Note: the PDK is modified. The flow below ran on ASAP7 with modified .lib files, in which the cells' delays, pin capacitances and power were randomly rescaled. The results are therefore not those of the original ASAP7. The other PDK files (.lef, .gds, wire RC) are unchanged.

===== src/rtl/argmax_stage.sv =====
// Argmax stage: buffers one inference worth of class scores and
// tracks the running maximum, publishing the winning class.
module argmax_stage #(
  parameter int CLASS_NUM  = 43,
  parameter int DATA_WIDTH = 16,
  parameter int IDX_WIDTH  = 8
) (
  input  logic                  clk,
  input  logic                  rst,
  input  logic                  en,
  input  logic [31:0]           wr_addr_in,
  input  logic [DATA_WIDTH-1:0] wr_data_in,
  input  logic                  wr_en_in,
  input  logic                  work_finished_in,
  output logic [IDX_WIDTH-1:0]  class_idx,
  output logic [DATA_WIDTH-1:0] class_score,
  output logic                  class_valid,
  output logic                  busy,
  output logic                  err_oor,
  output logic                  err_short,
  input  logic [IDX_WIDTH-1:0]  rd_addr,
  output logic [DATA_WIDTH-1:0] rd_data
);

  localparam int AW = (CLASS_NUM > 1) ? $clog2(CLASS_NUM) : 1;
  localparam int CW = $clog2(CLASS_NUM + 1);
  localparam logic [31:0] CN32 = 32'(CLASS_NUM);
  localparam logic [CW-1:0] CNT_LAST = CW'(CLASS_NUM - 1);

  typedef enum logic [1:0] {
    IDLE,
    COLLECT,
    DONE
  } state_t;

  state_t                         state_q;
  logic [CW-1:0]                  cnt_q;
  logic signed [DATA_WIDTH-1:0]   max_q;
  logic [IDX_WIDTH-1:0]           max_idx_q;
  logic [IDX_WIDTH-1:0]           class_idx_q;
  logic [DATA_WIDTH-1:0]          class_score_q;
  logic                           class_valid_q;
  logic                           err_oor_q;
  logic                           err_short_q;
  logic [DATA_WIDTH-1:0]          rd_data_q;
  logic [DATA_WIDTH-1:0]          mem_q [CLASS_NUM];

  logic                           collect;
  logic                           addr_ok;
  logic                           wr_ok;
  logic                           wr_oor;
  logic                           take;
  logic                           full;
  logic                           short_fin;
  logic                           rd_ok;
  logic [IDX_WIDTH-1:0]           wr_idx;
  logic [AW-1:0]                  wr_slot;
  logic [AW-1:0]                  rd_slot;
  logic signed [DATA_WIDTH-1:0]   wr_score;
  logic signed [DATA_WIDTH-1:0]   max_d;
  logic [IDX_WIDTH-1:0]           max_idx_d;

  assign collect  = en && (state_q == COLLECT);
  assign addr_ok  = wr_addr_in < CN32;
  assign wr_ok    = collect && wr_en_in && addr_ok;
  assign wr_oor   = collect && wr_en_in && !addr_ok;
  assign wr_idx   = wr_addr_in[IDX_WIDTH-1:0];
  assign wr_slot  = wr_addr_in[AW-1:0];
  assign wr_score = wr_data_in;
  assign rd_ok    = 32'(rd_addr) < CN32;
  assign rd_slot  = rd_addr[AW-1:0];

  // Equal scores keep the lower index whatever the arrival order.
  always_comb begin
    take = 1'b0;
    if (wr_ok) begin
      take = (cnt_q == '0) ||
             (wr_score > max_q) ||
             ((wr_score == max_q) && (wr_idx < max_idx_q));
    end
    max_d     = take ? wr_score : max_q;
    max_idx_d = take ? wr_idx : max_idx_q;
  end

  assign full      = wr_ok && (cnt_q == CNT_LAST);
  assign short_fin = collect && !wr_ok && work_finished_in;

  always_ff @(posedge clk) begin
    if (rst) begin
      state_q       <= IDLE;
      cnt_q         <= '0;
      max_q         <= '0;
      max_idx_q     <= '0;
      class_idx_q   <= '0;
      class_score_q <= '0;
      class_valid_q <= 1'b0;
      err_oor_q     <= 1'b0;
      err_short_q   <= 1'b0;
      rd_data_q     <= '0;
      for (int i = 0; i < CLASS_NUM; i++) begin
        mem_q[i] <= '0;
      end
    end else begin
      rd_data_q     <= rd_ok ? mem_q[rd_slot] : '0;
      class_valid_q <= 1'b0;
      if (wr_ok) begin
        mem_q[wr_slot] <= wr_data_in;
      end
      if (!en) begin
        state_q       <= IDLE;
        cnt_q         <= '0;
        max_q         <= '0;
        max_idx_q     <= '0;
        class_idx_q   <= '0;
        class_score_q <= '0;
        err_oor_q     <= 1'b0;
        err_short_q   <= 1'b0;
      end else begin
        case (state_q)
          IDLE: begin
            state_q <= COLLECT;
          end
          COLLECT: begin
            if (wr_ok) begin
              cnt_q <= cnt_q + CW'(1);
            end
            max_q     <= max_d;
            max_idx_q <= max_idx_d;
            if (wr_oor) begin
              err_oor_q <= 1'b1;
            end
            if (short_fin) begin
              err_short_q <= 1'b1;
            end
            if (full || short_fin) begin
              state_q       <= DONE;
              class_idx_q   <= max_idx_d;
              class_score_q <= max_d;
              class_valid_q <= 1'b1;
            end
          end
          DONE: begin
            state_q <= DONE;
          end
          default: begin
            state_q <= IDLE;
          end
        endcase
      end
    end
  end

  assign class_idx   = class_idx_q;
  assign class_score = class_score_q;
  assign class_valid = class_valid_q;
  assign busy        = (state_q == COLLECT);
  assign err_oor     = err_oor_q;
  assign err_short   = err_short_q;
  assign rd_data     = rd_data_q;

endmodule

===== config.mk =====
export PLATFORM = asap7
export DESIGN_NAME = argmax_stage
export DESIGN_NICKNAME = d
export VERILOG_FILES = /design/src/rtl/argmax_stage.sv
export SDC_FILE = /design/constraint.sdc
export NUM_CORES = 1
export LEC_CHECK = 0
export ABC_AREA = 1
export BUFFER_PORTS_ARGS = -buffer_cell BUFx2_ASAP7_75t_R
export CORE_MARGIN = 1
export CORE_UTILIZATION = 50
export CORNER = TC
export CTS_CLUSTER_DIAMETER = 5
export CTS_CLUSTER_SIZE = 20
export DETAILED_ROUTE_END_ITERATION = 8
export HOLD_SLACK_MARGIN = 15.0
export MAX_ROUTING_LAYER = M5
export PLACE_DENSITY_LB_ADDON = 0.3
export SLEW_MARGIN = 25
export SYNTH_ARGS = -nofsm -noshare
export SYNTH_HDL_FRONTEND = slang
export SYNTH_SLANG_ARGS = --single-unit
export TC_NLDM_LIB_FILES = /design/modified/asap7sc7p5t_AO_RVT_TT_nldm_211120.lib /design/modified/asap7sc7p5t_INVBUF_RVT_TT_nldm_220122.lib /design/modified/asap7sc7p5t_OA_RVT_TT_nldm_211120.lib /design/modified/asap7sc7p5t_SIMPLE_RVT_TT_nldm_211120.lib /design/modified/asap7sc7p5t_SEQ_RVT_TT_nldm_220123.lib

===== constraint.sdc =====
# times in ps, capacitances in fF
create_clock -name clk -period 700 [get_ports clk]
set_input_delay 35 -clock clk [delete_from_list [all_inputs] [get_ports clk]]
set_output_delay 35 -clock clk [all_outputs]
set_load 1 [all_outputs]

===== asap7_excerpts/config.mk =====
# From asap7/config.mk (excerpt)
# A value set with ?= is a default, which the design's own settings replace.
export DONT_USE_CELLS          = *x1p*_ASAP7* *xp*_ASAP7*
export DONT_USE_CELLS          += SDF* ICG*
export PLACE_DENSITY ?= 0.60
export MIN_ROUTING_LAYER       ?= M2
export MIN_CLK_ROUTING_LAYER   ?= M4
export MAX_ROUTING_LAYER       ?= M7

===== asap7_excerpts/tech.lef =====
# From asap7/lef/asap7_tech_1x_201209.lef (excerpt)
LAYER M2
  TYPE ROUTING ;
  DIRECTION HORIZONTAL ;
  WIDTH 0.018 ;
  PITCH 0.045 0.036 ;
END M2
LAYER M3
  TYPE ROUTING ;
  DIRECTION VERTICAL ;
  PITCH 0.036 ;
  WIDTH 0.018 ;
END M3
LAYER M4
  TYPE ROUTING ;
  DIRECTION HORIZONTAL ;
  PITCH 0.048 ;
  WIDTH 0.024 ;
END M4
LAYER M5
  TYPE ROUTING ;
  DIRECTION VERTICAL ;
  PITCH 0.048 ;
  WIDTH 0.024 ;
END M5
LAYER M6
  TYPE ROUTING ;
  DIRECTION HORIZONTAL ;
  PITCH 0.064 ;
  WIDTH 0.032 ;
END M6
LAYER M7
  TYPE ROUTING ;
  DIRECTION VERTICAL ;
  PITCH 0.064 ;
  WIDTH 0.032 ;
  TYPE ROUTING ;
  DIRECTION VERTICAL ;
END M7
# From asap7/lef/asap7sc7p5t_28_R_1x_220121a.lef (excerpt)
SITE asap7sc7p5t
  CLASS CORE ;
  SIZE 0.054 BY 0.270 ;
END asap7sc7p5t

===== asap7_excerpts/setRC.tcl =====
# From asap7/setRC.tcl (excerpt)
# kohm/um and fF/um, for estimates until the routed wires are extracted.
set_layer_rc -layer M2 -resistance 4.62311E-02 -capacitance 1.84542E-01
set_layer_rc -layer M3 -resistance 3.63251E-02 -capacitance 1.53955E-01
set_layer_rc -layer M4 -resistance 2.03083E-02 -capacitance 1.89434E-01
set_layer_rc -layer M5 -resistance 1.93005E-02 -capacitance 1.71593E-01
set_layer_rc -layer M6 -resistance 1.18619E-02 -capacitance 1.76146E-01
set_layer_rc -layer M7 -resistance 1.25311E-02 -capacitance 1.47030E-01
set_wire_rc -signal -resistance 3.23151E-02 -capacitance 1.73323E-01
set_wire_rc -clock -resistance 5.13971E-02 -capacitance 1.44549E-01

===== asap7_excerpts/modified/cells.lib =====
/* modified .lib (not the original values) */
/* An excerpt, not the whole library; the values are the modified ones that the flow read. It holds,
   for a selection of cell families, the type with the most instances after synthesis (run 1). It
   also covers part of the worst setup path after layout (run 1). Some of that path's arcs have
   their delay table, with only the index points near the path's slews and loads. Of an arc's
   conditions, only those that set its delay on the path are kept. Further tables are examples, with
   their first few index points only. Units and nominal conditions, the same in each file, are given
   once. Everything else is left out. */
/* /design/modified/asap7sc7p5t_AO_RVT_TT_nldm_211120.lib (modified) */
library (asap7sc7p5t_AO_RVT_TT_nldm_211120) {
  delay_model : table_lookup;
  capacitive_load_unit (1,ff);
  leakage_power_unit : "1pW";
  time_unit : "1ps";
  voltage_unit : "1V";
  input_threshold_pct_fall : 50;
  input_threshold_pct_rise : 50;
  nom_voltage : 0.7;
  output_threshold_pct_fall : 50;
  output_threshold_pct_rise : 50;
  slew_lower_threshold_pct_fall : 10;
  slew_lower_threshold_pct_rise : 10;
  slew_upper_threshold_pct_fall : 90;
  slew_upper_threshold_pct_rise : 90;
  lu_table_template (delay_template_7x7_x1) {
    variable_1 : input_net_transition;
    variable_2 : total_output_net_capacitance;
  }
  power_lut_template (power_template_7x7_x1) {
    variable_1 : input_transition_time;
    variable_2 : total_output_net_capacitance;
  }
  cell (AOI21x1_ASAP7_75t_R) {
    area : 0.11664;
    pin (Y) {
      direction : output;
      function : "(!A1 * !B) + (!A2 * !B)";
      max_capacitance : 23.04;
      timing () {
        related_pin : "B";
        timing_sense : negative_unate;
        timing_type : combinational;
        when : "(A1 * !A2)";
        cell_rise (delay_template_7x7_x1) {
          index_1 ("10, 20, 40");
          index_2 ("2.88, 5.76, 11.52");
          values ( \
            "12.8594, 19.9247, 33.9941", \
            "14.8486, 21.937, 36.0437", \
            "18.9547, 26.1485, 40.1615" \
          );
        }
      }
    }
    pin (A1) {
      direction : input;
      capacitance : 0.956767;
    }
    pin (A2) {
      direction : input;
      capacitance : 0.828429;
    }
    pin (B) {
      direction : input;
      capacitance : 0.975558;
    }
  }
  cell (AOI22x1_ASAP7_75t_R) {
    area : 0.1458;
    leakage_power () {
      value : 239.825;
    }
    pin (Y) {
      direction : output;
      function : "(!A1 * !B1) + (!A1 * !B2) + (!A2 * !B1) + (!A2 * !B2)";
      max_capacitance : 46.08;
      internal_power () {
        related_pin : "B2";
        when : "(!A1 * !A2 * B1)";
        rise_power (power_template_7x7_x1) {
          index_1 ("5, 10");
          index_2 ("0.72, 1.44, 2.88");
          values ( \
            "0.365728, 0.369179, 0.372275", \
            "0.358691, 0.362961, 0.367454" \
          );
        }
      }
    }
    pin (A1) {
      direction : input;
      capacitance : 0.921275;
    }
    pin (A2) {
      direction : input;
      capacitance : 1.0367;
    }
    pin (B1) {
      direction : input;
      capacitance : 0.840611;
    }
    pin (B2) {
      direction : input;
      capacitance : 0.964361;
    }
  }
}
/* /design/modified/asap7sc7p5t_INVBUF_RVT_TT_nldm_220122.lib (modified) */
library (asap7sc7p5t_INVBUF_RVT_TT_nldm_211120) {
  lu_table_template (delay_template_7x7_x1) {
    variable_1 : input_net_transition;
    variable_2 : total_output_net_capacitance;
  }
  power_lut_template (power_template_7x7_x1) {
    variable_1 : input_transition_time;
    variable_2 : total_output_net_capacitance;
  }
  cell (BUFx2_ASAP7_75t_R) {
    area : 0.0729;
    leakage_power () {
      value : 181.447;
    }
    pin (Y) {
      direction : output;
      function : "A";
      max_capacitance : 92.16;
      timing () {
        related_pin : "A";
        timing_sense : positive_unate;
        timing_type : combinational;
        cell_fall (delay_template_7x7_x1) {
          index_1 ("10, 20, 40, 80");
          index_2 ("1.44, 2.88");
          values ( \
            "16.7281, 19.2765", \
            "19.7825, 22.2599", \
            "25.1252, 27.7399", \
            "32.495, 35.3121" \
          );
        }
      }
    }
    pin (A) {
      direction : input;
      capacitance : 0.657163;
    }
  }
  cell (INVx1_ASAP7_75t_R) {
    area : 0.04374;
    leakage_power () {
      value : 39.3923;
    }
    pin (Y) {
      direction : output;
      function : "!A";
      max_capacitance : 46.08;
      timing () {
        related_pin : "A";
        timing_sense : negative_unate;
        timing_type : combinational;
        cell_rise (delay_template_7x7_x1) {
          index_1 ("10, 20");
          index_2 ("0.72, 1.44, 2.88");
          values ( \
            "5.65458, 7.55034, 11.2534", \
            "7.53558, 9.92459, 13.757" \
          );
        }
      }
      internal_power () {
        related_pin : "A";
        rise_power (power_template_7x7_x1) {
          index_1 ("5, 10");
          index_2 ("0.72, 1.44, 2.88");
          values ( \
            "0.0705141, 0.0723591, 0.0736055", \
            "0.0674175, 0.069158, 0.0696911" \
          );
        }
      }
    }
    pin (A) {
      direction : input;
      capacitance : 0.750113;
    }
  }
}
/* /design/modified/asap7sc7p5t_OA_RVT_TT_nldm_211120.lib (modified) */
library (asap7sc7p5t_OA_RVT_TT_nldm_211120) {
  lu_table_template (delay_template_7x7_x1) {
    variable_1 : input_net_transition;
    variable_2 : total_output_net_capacitance;
  }
  cell (OA21x2_ASAP7_75t_R) {
    area : 0.10206;
    leakage_power () {
      value : 256.064;
    }
    pin (Y) {
      direction : output;
      function : "(A1 * B) + (A2 * B)";
      max_capacitance : 92.16;
      timing () {
        related_pin : "A1";
        timing_sense : positive_unate;
        timing_type : combinational;
        cell_rise (delay_template_7x7_x1) {
          index_1 ("5, 10");
          index_2 ("1.44, 2.88, 5.76");
          values ( \
            "22.0866, 25.9483, 32.6509", \
            "23.6792, 27.5382, 34.2325" \
          );
        }
      }
    }
    pin (A1) {
      direction : input;
      capacitance : 0.532497;
    }
    pin (A2) {
      direction : input;
      capacitance : 0.561495;
    }
    pin (B) {
      direction : input;
      capacitance : 0.549748;
    }
  }
}
/* /design/modified/asap7sc7p5t_SIMPLE_RVT_TT_nldm_211120.lib (modified) */
library (asap7sc7p5t_SIMPLE_RVT_TT_nldm_211120) {
  lu_table_template (delay_template_7x7_x1) {
    variable_1 : input_net_transition;
    variable_2 : total_output_net_capacitance;
  }
  cell (AND3x1_ASAP7_75t_R) {
    area : 0.08748;
    leakage_power () {
      value : 78.5928;
    }
    pin (Y) {
      direction : output;
      function : "(A * B * C)";
      max_capacitance : 46.08;
      timing () {
        related_pin : "A";
        timing_sense : positive_unate;
        timing_type : combinational;
        cell_rise (delay_template_7x7_x1) {
          index_1 ("10, 20");
          index_2 ("1.44, 2.88");
          values ( \
            "20.8121, 25.7357", \
            "22.9342, 27.9063" \
          );
        }
      }
    }
    pin (A) {
      direction : input;
      capacitance : 0.524882;
    }
    pin (B) {
      direction : input;
      capacitance : 0.492183;
    }
    pin (C) {
      direction : input;
      capacitance : 0.491538;
    }
  }
  cell (NAND2x1_ASAP7_75t_R) {
    area : 0.08748;
    leakage_power () {
      value : 126.817;
    }
    pin (Y) {
      direction : output;
      function : "(!A) + (!B)";
      max_capacitance : 46.08;
      timing () {
        related_pin : "A";
        timing_sense : negative_unate;
        timing_type : combinational;
        cell_fall (delay_template_7x7_x1) {
          index_1 ("40, 80");
          index_2 ("0.72, 1.44");
          values ( \
            "10.1812, 12.558", \
            "12.5396, 15.7949" \
          );
        }
      }
    }
    pin (A) {
      direction : input;
      capacitance : 1.22783;
    }
    pin (B) {
      direction : input;
      capacitance : 1.22801;
    }
  }
  cell (NOR2x1_ASAP7_75t_R) {
    area : 0.08748;
    leakage_power () {
      value : 75.4978;
    }
    pin (Y) {
      direction : output;
      function : "(!A * !B)";
      max_capacitance : 46.08;
    }
    pin (A) {
      direction : input;
      capacitance : 0.971319;
    }
    pin (B) {
      direction : input;
      capacitance : 0.986665;
    }
  }
  cell (NOR3x2_ASAP7_75t_R) {
    area : 0.2916;
    pin (Y) {
      direction : output;
      function : "(!A * !B * !C)";
      max_capacitance : 92.16;
      timing () {
        related_pin : "B";
        timing_sense : negative_unate;
        timing_type : combinational;
        cell_rise (delay_template_7x7_x1) {
          index_1 ("10, 20, 40");
          index_2 ("5.76, 11.52");
          values ( \
            "14.8075, 22.5844", \
            "16.6321, 24.4102", \
            "19.8567, 27.8989" \
          );
        }
      }
    }
    pin (A) {
      direction : input;
      capacitance : 2.58296;
    }
    pin (B) {
      direction : input;
      capacitance : 2.52602;
    }
    pin (C) {
      direction : input;
      capacitance : 2.33021;
    }
  }
  cell (OR3x1_ASAP7_75t_R) {
    area : 0.08748;
    leakage_power () {
      value : 71.1263;
    }
    pin (Y) {
      direction : output;
      function : "(A) + (B) + (C)";
      max_capacitance : 46.08;
      timing () {
        related_pin : "A";
        timing_sense : positive_unate;
        timing_type : combinational;
        cell_rise (delay_template_7x7_x1) {
          index_1 ("5, 10, 20");
          index_2 ("0.72, 1.44");
          values ( \
            "14.9013, 18.3288", \
            "16.778, 20.1991", \
            "19.998, 23.4274" \
          );
        }
      }
    }
    pin (A) {
      direction : input;
      capacitance : 0.573764;
    }
    pin (B) {
      direction : input;
      capacitance : 0.53647;
    }
    pin (C) {
      direction : input;
      capacitance : 0.536748;
    }
  }
  cell (XOR2x2_ASAP7_75t_R) {
    area : 0.16038;
    leakage_power () {
      value : 313.476;
    }
    pin (Y) {
      direction : output;
      function : "(A * !B) + (!A * B)";
      max_capacitance : 92.16;
      timing () {
        related_pin : "A";
        timing_sense : positive_unate;
        timing_type : combinational;
        when : "!B";
        cell_rise (delay_template_7x7_x1) {
          index_1 ("5, 10, 20");
          index_2 ("1.44, 2.88, 5.76");
          values ( \
            "16.798, 19.6469, 24.5294", \
            "17.6777, 20.5247, 25.4071", \
            "19.3088, 22.1425, 27.0079" \
          );
        }
      }
    }
    pin (A) {
      direction : input;
      capacitance : 1.06817;
    }
    pin (B) {
      direction : input;
      capacitance : 1.12756;
    }
  }
}
/* /design/modified/asap7sc7p5t_SEQ_RVT_TT_nldm_220123.lib (modified) */
library (asap7sc7p5t_SEQ_RVT_TT_nldm_220123) {
  lu_table_template (delay_template_7x7) {
    variable_1 : input_net_transition;
    variable_2 : total_output_net_capacitance;
  }
  power_lut_template (passive_power_template_7x1) {
    variable_1 : input_transition_time;
  }
  cell (DFFHQNx1_ASAP7_75t_R) {
    area : 0.2916;
    leakage_power () {
      value : 298.658;
    }
    pin (QN) {
      direction : output;
      function : "IQN";
      max_capacitance : 46.08;
      timing () {
        related_pin : "CLK";
        timing_sense : non_unate;
        timing_type : rising_edge;
        cell_rise (delay_template_7x7) {
          index_1 ("5, 10, 20");
          index_2 ("1.44, 2.88, 5.76");
          values ( \
            "45.0299, 51.9346, 63.5122", \
            "46.536, 53.4422, 65.0182", \
            "49.372, 56.2773, 67.8543" \
          );
        }
      }
    }
    pin (CLK) {
      direction : input;
      capacitance : 0.41302;
      internal_power () {
        when : "(!D * !QN)";
        fall_power (passive_power_template_7x1) {
          index_1 ("5, 10");
          values ( \
            "0.390209, 0.387875" \
          );
        }
      }
    }
    pin (D) {
      direction : input;
      capacitance : 0.486175;
    }
    ff (IQN,IQNN) {
      clocked_on : "CLK";
      next_state : "!D";
    }
  }
}

Results with the modified .lib:
# The excerpt's cells in the synthesized netlist (run 1)
# synth_cells_by_type
cell_type,count,total_area_um2
INVx1,1338,58.524
DFFHQNx1,763,222.491
AOI22x1,628,91.562
AOI21x1,437,50.972
OA21x2,369,37.660
BUFx2,242,17.642
NOR2x1,229,20.033
NAND2x1,170,14.872
AND3x1,53,4.636
NOR3x2,21,6.124
XOR2x2,18,2.887
OR3x1,18,1.575
other types (19),698,73.250
all cells,4984,602.227

# Cell delays on the worst setup path of the routed design (run 1)
# Loads are pin plus wire capacitance. Wire resistance can move a delay away from a plain table lookup.
# layout_path_start
kind,reg2reg
launch_clk_at_ps,98.2
# layout_path_arcs
cell_type,arc,edges,input_wire_delay_ps,in_slew_ps,load_fF,cell_delay_ps
DFFHQNx1,CLK -> QN,rise -> rise,0.0,9.1,4.03,57.7
NAND2x1,A -> Y,rise -> fall,0.2,41.8,1.40,12.5
INVx1,A -> Y,fall -> rise,0.0,12.5,2.05,9.7
AND3x1,A -> Y,rise -> rise,0.1,14.1,1.67,22.4
INVx1,A -> Y,rise -> fall,0.1,16.2,2.63,10.4
NOR3x2,B -> Y,fall -> rise,0.2,14.2,6.76,16.6
BUFx3,A -> Y,rise -> rise,1.0,26.4,57.03,48.6
INVx3,A -> Y,rise -> fall,1.1,162.9,7.23,25.1
AOI21x1,B -> Y,fall -> rise,0.7,33.7,11.26,37.4
BUFx3,A -> Y,rise -> rise,1.4,68.4,69.25,82.4
AOI21x1,A2 -> Y,rise -> fall,26.1,207.6,0.77,15.5
BUFx2,A -> Y,fall -> fall,0.1,21.3,1.02,19.4
AOI21x1,A1 -> Y,fall -> rise,0.1,6.9,0.87,6.8
BUFx2,A -> Y,rise -> rise,0.1,9.6,0.68,14.1
# layout_capture
arrival_ps,508.3
t_required_ps,782.9
setup_slack_ps,274.6

Results with the modified .lib:
==> out/qor.csv, run 1 <==
metric,value,unit
outcome,"complete, no violations",
drt_iter0_drc,725,
fin_tns_setup,0,ps
synth_fp_nets,5045,
drt_pre_antenna_iters,4,
critPathSlowestCell,BUFx3,
crit_required,783,ps
yosysMostFrequentCell,INVx1,
die_height,36.7,um
postRouteAntennaNets,0,
arrival,508,ps
dieWidth,36.7,um
grt_pass1_wl,21.8,mm
crit_top_cell,AOI21x1,
hp-start,rd_addr[4],
post-route-period-util,0.608,
critical-path-max-stage-delay,82,ps
r2r_cells,13,
drv_slew,0,
holdPathStages,7,
hold_violations,0,
yosys-top-cells-count,"INVx1 (1338), DFFHQNx1 (763), AOI22x1 (628), AOI21x1 (437), OA21x2 (369)",
yosys_warnings,4,
area_growth,8.40,%
drt_wl_total,14.9,mm
overflow,0,
instances_no_fill,5470,
min_to,rd_data[10],
fin_nets,5108,
dp_hpwl,9.02,mm
rsz0062_at_grt,no,
syn-cell-area,602,um^2
cts_sinks,763,
port_buffers,104,
p_leak,738,nW
yosysSeqAreaShare,0.369,
synth.distinct_cells,31,
synth_cells,4984,
crit_family,buffers and inverters,
cap_violations,0,
pin_count,105,
path_cells,NAND2x1 > INVx1 > AND3x1 > INVx1 > NOR3x2 > BUFx3 > INVx3 > AOI21x1 > BUFx3 > AOI21x1 > BUFx2 > AOI21x1 > BUFx2,
clockRootBuffer,BUFx8,
powerDensity,4010,nW/um^2
clk_pin_slew,9,ps
route.vias.total,42200,
syn_area_per_cell,0.121,um^2
clk_latency,103,ps
yosysTopAreaCellShare,0.369,
reg2reg_slack,275,ps
criticalPathCategory,reg2reg,
vias_per_cell,7.71,
period_needed,425,ps
holdCritPathClass,in2reg,
antenna_cells,0,
end_kind,flop,
finClkSkew,14.0,ps
cts_resized,0,
async_flop_share,0,
grt_max_degree,111,
die-area,1350,um^2
timing.fmax,2.35,GHz
numCtsBuffers,114,
place_congestion,0.650,
ys.flop_type,DFFHQNx1,
cp-start-kind,flop,
ys_ff_latch,763,
cts_tree,done,
synthTopCellsByArea,"DFFHQNx1 (37%), AOI22x1 (15%), INVx1 (9.7%)",
start_util,0.503,
fp-row-count,128,
cts_max_path_buffers,3,
r2r-end,class_score[4],
worst_pin_slew,294,ps
drc_errors,0,
placed_cells,5084,
vdd_drop_max,0.00290,V
crit_buf_inv,7,
worst_slew_margin_rel,0.0816,
grt_util_all_layers,0.170,
grt_pass1_vias,36700,
drive_above_1_share,0.244,
synth_largest_area_cell,DFFHQNx1,
setup_viol,0,
htreeDepth,3,
rr_startpoint,state_q[1],
worstPathMaxFanout,60,
core,1200,um^2
post_drt_wl_per_cell,2.72,um
-- sequential cells by signal, indices dropped and copies added (netlist names) --
signal,count
mem_q,688
state_q,2
class_score,16
max_idx_q,8
rd_data,16
err_short,1
err_oor,1
class_idx,8
class_valid,1
cnt_q,6
max_q,16
-- worst register-to-register path: cells and delay by family, from the launching register on --
family	cells	stage delay (ps)
DFF	1	58
and+or+nand+nor	3	52
buffers and inverters	7	214
AOI/OAI and AO/OA	3	87
-- cells by family (layout without fill, tap and decap cells) --
family / after synthesis / in the layout / share of synthesized area
AOI/OAI and AO/OA: 1678 / 1678 / 0.351
buffers and inverters: 1949 / 2114 / 0.176
and+or+nand+nor: 565 / 565 / 0.0958
xor gates and xnor gates: 29 / 29 / 0.00772
DFF: 763 / 763 / 0.369
-- metal layers --
metal  wire length (um)  GRT usage
M7                    0          -
M6                    0          -
M5                  279     0.0196
M4                 1820     0.0350
M3                 7060      0.260
M2                 5710      0.321
-- worst max path at each step --
stage                  start              to  slack, ps  cells after the start
2_1_floorplan  wr_addr_in[5]       max_q[13]        450                     13
3_3_place_gp   wr_addr_in[4]        max_q[9]        253                     13
3_5_place_dp   wr_addr_in[4]       max_q[13]        246                     13
4_1_cts           state_q[1]  class_score[4]        261                     13
5_1_grt           state_q[1]  class_score[0]        259                     13
6_report          state_q[1]  class_score[4]        275                     13
-- layout by cell type, fill, tap and decap left out, drive strengths merged, types with 11 or more instances in the layout --
cell type  instances
INV             1617
DFFHQN           763
AOI22            628
BUF              490
AOI21            437
OA21             369
NOR2             229
NAND2            172
AO21              97
OAI21             83
NOR3              68
AND3              53
AO31              43
AO221             20
XOR2              18
OR3               18
AND2              12
XNOR2             11
-- stage by stage --
| stage | power (mW) | util | hold WS (ps) | area [um^2] | setup WS, ps |
|---|---|---|---|---|---|
| 4_1_cts | 2.62 | 0.544 | 15.0 | 652 | 261 |
| 6_report | 2.62 | 0.545 | 24.3 | 653 | 275 |
| 2_1_floorplan | 1.12 | - | 36.3 | 602 | 450 |
| 3_3_place_gp | 1.17 | 0.493 | 46.8 | 590 | 253 |
| 5_1_grt | 2.68 | 0.545 | 20.4 | 653 | 259 |
| 3_5_place_dp | 1.17 | 0.493 | 47.0 | 590 | 246 |
-- power by group --
group / switching, mW / internal [mW]
registers: 0.00101 / 0.892
clock network: 0.712 / 0.746
logic: 0.200 / 0.0681
total: 0.913 / 1.71
-- final cells by class --
class | instances | area (um^2)
clock buffer | 178 | 44.9
sequential | 763 | 222
inverter | 1584 | 73.0
multi-input combinational | 2272 | 274
clock inverter | 40 | 4.93
fill | 6023 | 545
timing repair buffer | 312 | 24.3
tap | 321 | 9.36
-- what timing repair did --
action | in CTS | in global routing
setup buffers | 0 | 0
hold endpoints to repair | 328 | 0
hold buffers | 167 | 0
endpoints found under the setup margin | 0 | 0
Note: power is estimated with default switching activity, not from simulation.
==> inputs of run 2 (changes only) <==
--- a/config.mk
+++ b/config.mk
@@ -5,7 +5,7 @@
 export SDC_FILE = /design/constraint.sdc
 export NUM_CORES = 1
 export LEC_CHECK = 0
-export ABC_AREA = 1
+export ABC_AREA = 0
 export BUFFER_PORTS_ARGS = -buffer_cell BUFx2_ASAP7_75t_R
 export CORE_MARGIN = 1
 export CORE_UTILIZATION = 50
==> constraint.sdc (replaced) <==
# times in ps, capacitances in fF
create_clock -name clk -period 370 [get_ports clk]
set_input_delay 18.5 -clock clk [delete_from_list [all_inputs] [get_ports clk]]
set_output_delay 18.5 -clock clk [all_outputs]
set_load 1 [all_outputs]
Results with the modified .lib:
==> out/qor.csv, run 2 <==
metric,value,unit
dp_hpwl,8.08,mm
n_fill_cell,5645,
drc_errors,0,
clk_latency,105,ps
synth_largest_area_cell,DFFHQNx1,
ys.flop_type,DFFHQNx1,
syn_area_per_cell,0.117,um^2
worst_slew_margin_rel,0.0656,
drt_wl_total,14.1,mm
fin_tns_setup,0,ps
core,1110,um^2
holdCritPathClass,in2reg,
htreeDepth,3,
synth_cells,4784,
powerDensity,7900,nW/um^2
p_leak,807,nW
drive_above_1_share,0.296,
yosys-top-cells-count,"INVx1 (847), AO21x1 (811), DFFHQNx1 (763), OA211x2 (644), OR3x1 (499)",
stdcell_area,624,um^2
criticalPathCategory,reg2reg,
clk_pin_slew,10,ps
min_to,mem_q[36][9],
r2r-end,mem_q[3][0],
vdd_drop_max,0.00520,V
antenna_cells,0,
post_drt_wl_per_cell,2.67,um
holdPathStages,7,
p_clk_frac,0.576,
post-route-period-util,0.938,
synthTopCellsByArea,"DFFHQNx1 (40%), OA211x2 (13%), AO21x1 (13%)",
p_sw,1.67,mW
p_sw_frac,0.338,
yosysTopAreaCellShare,0.399,
period_needed,347,ps
route.vias.total,43200,
syn-cell-area,558,um^2
power_frac_seq,0.343,
worst_slack,22.9,ps
grt_pass1_vias,36900,
outcome,"complete, no violations",
postRouteAntennaNets,0,
final_common_cell,INVx1,
fp-row-count,123,
drt_pre_antenna_iters,4,
ys_ff_latch,763,
yosysMostFrequentCell,INVx1,
crit_required,457,ps
vias_per_cell,8.20,
area_growth,11.8,%
synth.distinct_cells,34,
worst_pin_slew,299,ps
numCtsBuffers,112,
hold_violations,0,
setup_viol,0,
synth_fp_nets,4845,
rr_startpoint,state_q[1],
arrival,434,ps
grt_util_all_layers,0.170,
fin_nets,4920,
regMostFlops,mem_q,
routedLengthm2,5.32,mm
rsz0062_at_grt,no,
yosysSeqAreaShare,0.399,
yosys_warnings,4,
final_cell_mix,"INVx1 (843), AO21x1 (811), DFFHQNx1 (763)",
overflow,0,
cts_max_path_buffers,3,
grt_pass1_wl,21.0,mm
total_power,4.93,mW
cts_tree,done,
pre_cts_slack,-33.3,ps
finClkSkew,17.4,ps
cts_sinks,763,
fin_util,0.563,
drt_iter0_drc,1458,
grt_max_degree,170,
multi_input_area,262,um^2
hp-start,rst,
register_area,222,um^2
pin_count,105,
dieWidth,35.4,um
intPower,3.26,mW
r2r_cells,9,
wl_m4,1.76,mm
drv_slew,0,
largest_register_ffs,688,
async_flop_share,0,
cp-start-kind,flop,
p_comb_frac,0.082,
port_buffers,104,
worstPathMaxFanout,21,
die-area,1250,um^2
crit_path_start,state_q[1],
timing.fmax,2.88,GHz
die_height,35.4,um
place_area,561,um^2
clockRootBuffer,BUFx8,
cap_violations,0,
start_util,0.504,
m3_length,6.62,mm
place_congestion,0.649,
end_kind,flop,
reg2reg_slack,23,ps
==> run 2: cell count changes after synthesis, sizes merged, moves of 80 or more <==
| cell | delta |
|---|---|
| OA211 | +644 |
| AOI21 | -408 |
| NAND2 | +121 |
| AND2 | +80 |
| INV | -737 |
| BUF | +120 |
| OR3 | +482 |
| OA21 | -351 |
| AOI22 | -627 |
| NOR2 | -164 |
| AO21 | +714 |
==> run 2: power groups by stage <==
stage / sequential, mW / clock (mW) / combinational (mW)
floorplan: 1.72 / 0 / 0.294
global placement: 1.72 / 0 / 0.376
detailed placement: 1.72 / 0 / 0.377
CTS: 1.69 / 2.84 / 0.395
global route: 1.69 / 2.94 / 0.418
finish: 1.69 / 2.84 / 0.403
==> run 2: worst max-delay path, stage by stage, from the launching register on <==
cell and delay (ps):
DFFHQNx1 47, AND2x2 22, NAND3x1 20, OR3x1 52
OR5x1 69, BUFx6f 30, BUFx3 24, OA211x2 32
AO21x1 15, BUFx2 14
==> run 2: logic make-up after synthesis <==
logic type	Yosys count	share of synthesized area
compound gates	1618	0.298
fa+ha+maj	3	0.000705
flops	763	0.399
buf+inv	1332	0.132
xor+xnor	15	0.00431
simple gates	1053	0.167
==> run 2: layout make-up <==
class	count	share of cell area
timing repair buffer	446	0.0667
clock inverter	49	0.0102
sequential	763	0.357
inverter	847	0.0595
multi-input combinational	2689	0.420
tap	308	0.0144
clock buffer	164	0.0722
==> run 2: metrics by stage <==
stage	hold WS, ps	cells
2_1_floorplan	32.3	4784
4_1_cts	15.2	5264
3_5_place_dp	42.7	4903
3_3_place_gp	42.1	4903
5_1_grt	18.0	5266
6_report	20.0	5266
==> run 2: worst max-delay path by stage <==
stage | slack (ps) | endpoint
6_report | 23 | mem_q[3][0]
5_1_grt | 17 | mem_q[3][0]
4_1_cts | 26 | mem_q[3][0]
3_5_place_dp | -33 | mem_q[13][4]
3_3_place_gp | -28 | mem_q[12][4]
2_1_floorplan | 0.01 | mem_q[0][10]
==> run 2: timing repair <==
item                                   in CTS  in global routing
resized for setup                           0                  0
setup buffers                               0                  0
endpoints found under the hold margin     763                  0
hold buffers                              148                  0
==> run 2: per-layer routing <==
metal,track usage,part of all wire
M3,0.255,0.47
M6,-,0
M7,-,0
M5,0.0255,0.027
M4,0.0302,0.13
M2,0.326,0.38
==> inputs of run 3 (changes only) <==
--- a/config.mk
+++ b/config.mk
@@ -8,7 +8,7 @@
 export ABC_AREA = 0
 export BUFFER_PORTS_ARGS = -buffer_cell BUFx2_ASAP7_75t_R
 export CORE_MARGIN = 1
-export CORE_UTILIZATION = 50
+export CORE_UTILIZATION = 56
 export CORNER = TC
 export CTS_CLUSTER_DIAMETER = 5
 export CTS_CLUSTER_SIZE = 20
Results with the modified .lib:
==> out/qor.csv, run 3 (synthesis gave the netlist of run 2 again) <==
metric,value,unit
drt_wl_total,13.7,mm
pin_count,105,
cts_max_path_buffers,3,
critical-path-max-stage-delay,54,ps
drv_slew,0,
port_buffers,104,
fin_nets,4884,
cts_resized,0,
top_usage_layer,M2,
drt_iter0_drc,1220,
final_cell_mix,"INVx1 (843), AO21x1 (811), DFFHQNx1 (763)",
grtUsagem2,0.340,
fin_tns_setup,0,ps
dp_hpwl,7.82,mm
die_height,33.6,um
vdd_drop_max,0.00520,V
worstPathMaxFanout,16,
stdcell_area,619,um^2
drc_errors,0,
cts_tree,done,
outcome,"complete, no violations",
path_cells,XOR2x2 > AND5x1 > AND5x1 > AO32x1 > BUFx2 > AO21x1 > BUFx2 > AOI21x1 > BUFx6f > OA22x2 > BUFx2 > NOR2x1 > BUFx2,
setup_viol,0,
timing.fmax,2.83,GHz
area_growth,10.9,%
cap_violations,0,
crit_top_cell,BUFx2,
numCtsBuffers,113,
core,988,um^2
n_fill_cell,4988,
grtUsagem3,0.296,
grt_pass1_vias,37000,
fp-row-count,116,
end_kind,flop,
p_leak,799,nW
worst_slew_margin_rel,0.148,
powerDensity,7890,nW/um^2
clockRootBuffer,BUFx8,
postRouteAntennaNets,0,
clk_pin_slew,9,ps
period_needed,353,ps
hold_violations,0,
rsz0062_at_grt,no,
place_area,559,um^2
route.vias.total,42800,
die-area,1130,um^2
arrival,434,ps
critPathSlowestCell,DFFHQNx1,
crit_required,451,ps
total_power,4.89,mW
regMostFlops,mem_q,
grt_max_degree,161,
grt_util_all_layers,0.186,
grt.m4_usage,0.0329,
htreeDepth,3,
crit_buf_inv,5,
grt_pass1_wl,20.5,mm
largest_register_ffs,688,
holdCritPathClass,in2reg,
cts_sinks,763,
place_congestion,0.642,
clk_latency,102,ps
finClkSkew,14.3,ps
antenna_cells,0,
worst_pin_slew,273,ps
post_drt_wl_per_cell,2.63,um
crit_family,buffers and inverters,
vias_per_cell,8.22,
criticalPathCategory,reg2reg,
final_common_cell,INVx1,
post-route-period-util,0.955,
drive_above_1_share,0.290,
dieWidth,33.6,um
overflow,0,
start_util,0.565,
cp-start-kind,flop,
drt_pre_antenna_iters,6,
## run 3: cell count changes in the layout (fill, tap and decap cells not counted), moves of 5 or more
cell / change
BUFx10: +5
BUFx2: -20
BUFx3: -14
INVx3: -5
INVx5: +9
## run 3: tightest hold or removal path: stages
cell and delay (ps):
BUFx2 13, BUFx2 19, BUFx2 17, BUFx3 29
AO21x1 24
## run 3: routing by layer
| layer | vias up | routed length (um) |
|---|---|---|
| M1 | 16200 | - |
| M2 | 23200 | 4830 |
| M3 | 3107 | 6740 |
| M4 | 321 | 1770 |
| M5 | 0 | 370 |
| M6 | 0 | 0 |
| M7 | - | 0 |
## run 3: cell type report
cell class,instances,area (um^2),share of cell area
Inverter,847,37.1,0.0600
Timing Repair Buffer,409,38.5,0.0622
Sequential cell,763,222,0.359
Multi-Input combinational cell,2689,262,0.423
Tap cell,291,8.49,0.0137
Clock inverter,50,6.21,0.0100
Clock buffer,162,44.2,0.0713
## run 3: worst paths after layout
check,start,endpoint,slack (ps),cells after the start
worst min register to register,state_q[1],state_q[0],48,1
worst max register to register,max_q[14],max_q[8],17,13
worst max-delay path,max_q[14],max_q[8],17,13
worst min-delay path,wr_data_in[14],mem_q[30][14],22,5
## run 3: per-stage QoR
| step | utilization | cells | setup WS, ps | hold WS (ps) |
|---|---|---|---|---|
| floorplan | - | 4784 | 0.0111 | 32.3 |
| global placement | 0.566 | 4872 | -26.5 | 42.1 |
| detailed placement | 0.566 | 4872 | -26.8 | 42.4 |
| CTS | 0.626 | 5210 | 28.5 | 15.2 |
| global route | 0.627 | 5211 | 11.5 | 19.3 |
| finish | 0.627 | 5211 | 16.6 | 22.3 |
## run 3: what timing repair did
action / 4_1_cts / 5_1_grt
setup buffers: 0 / 0
hold buffers: 126 / 0
endpoints found under the hold margin: 763 / 0
endpoints found under the setup margin: 0 / 0
## run 3: power breakdown
part / leakage (nW) / switching [mW] / internal (mW) / total [mW]
Sequential: 217 / 0.00105 / 1.69 / 1.69
Clock: 96.2 / 1.38 / 1.42 / 2.80
Combinational: 486 / 0.273 / 0.123 / 0.397
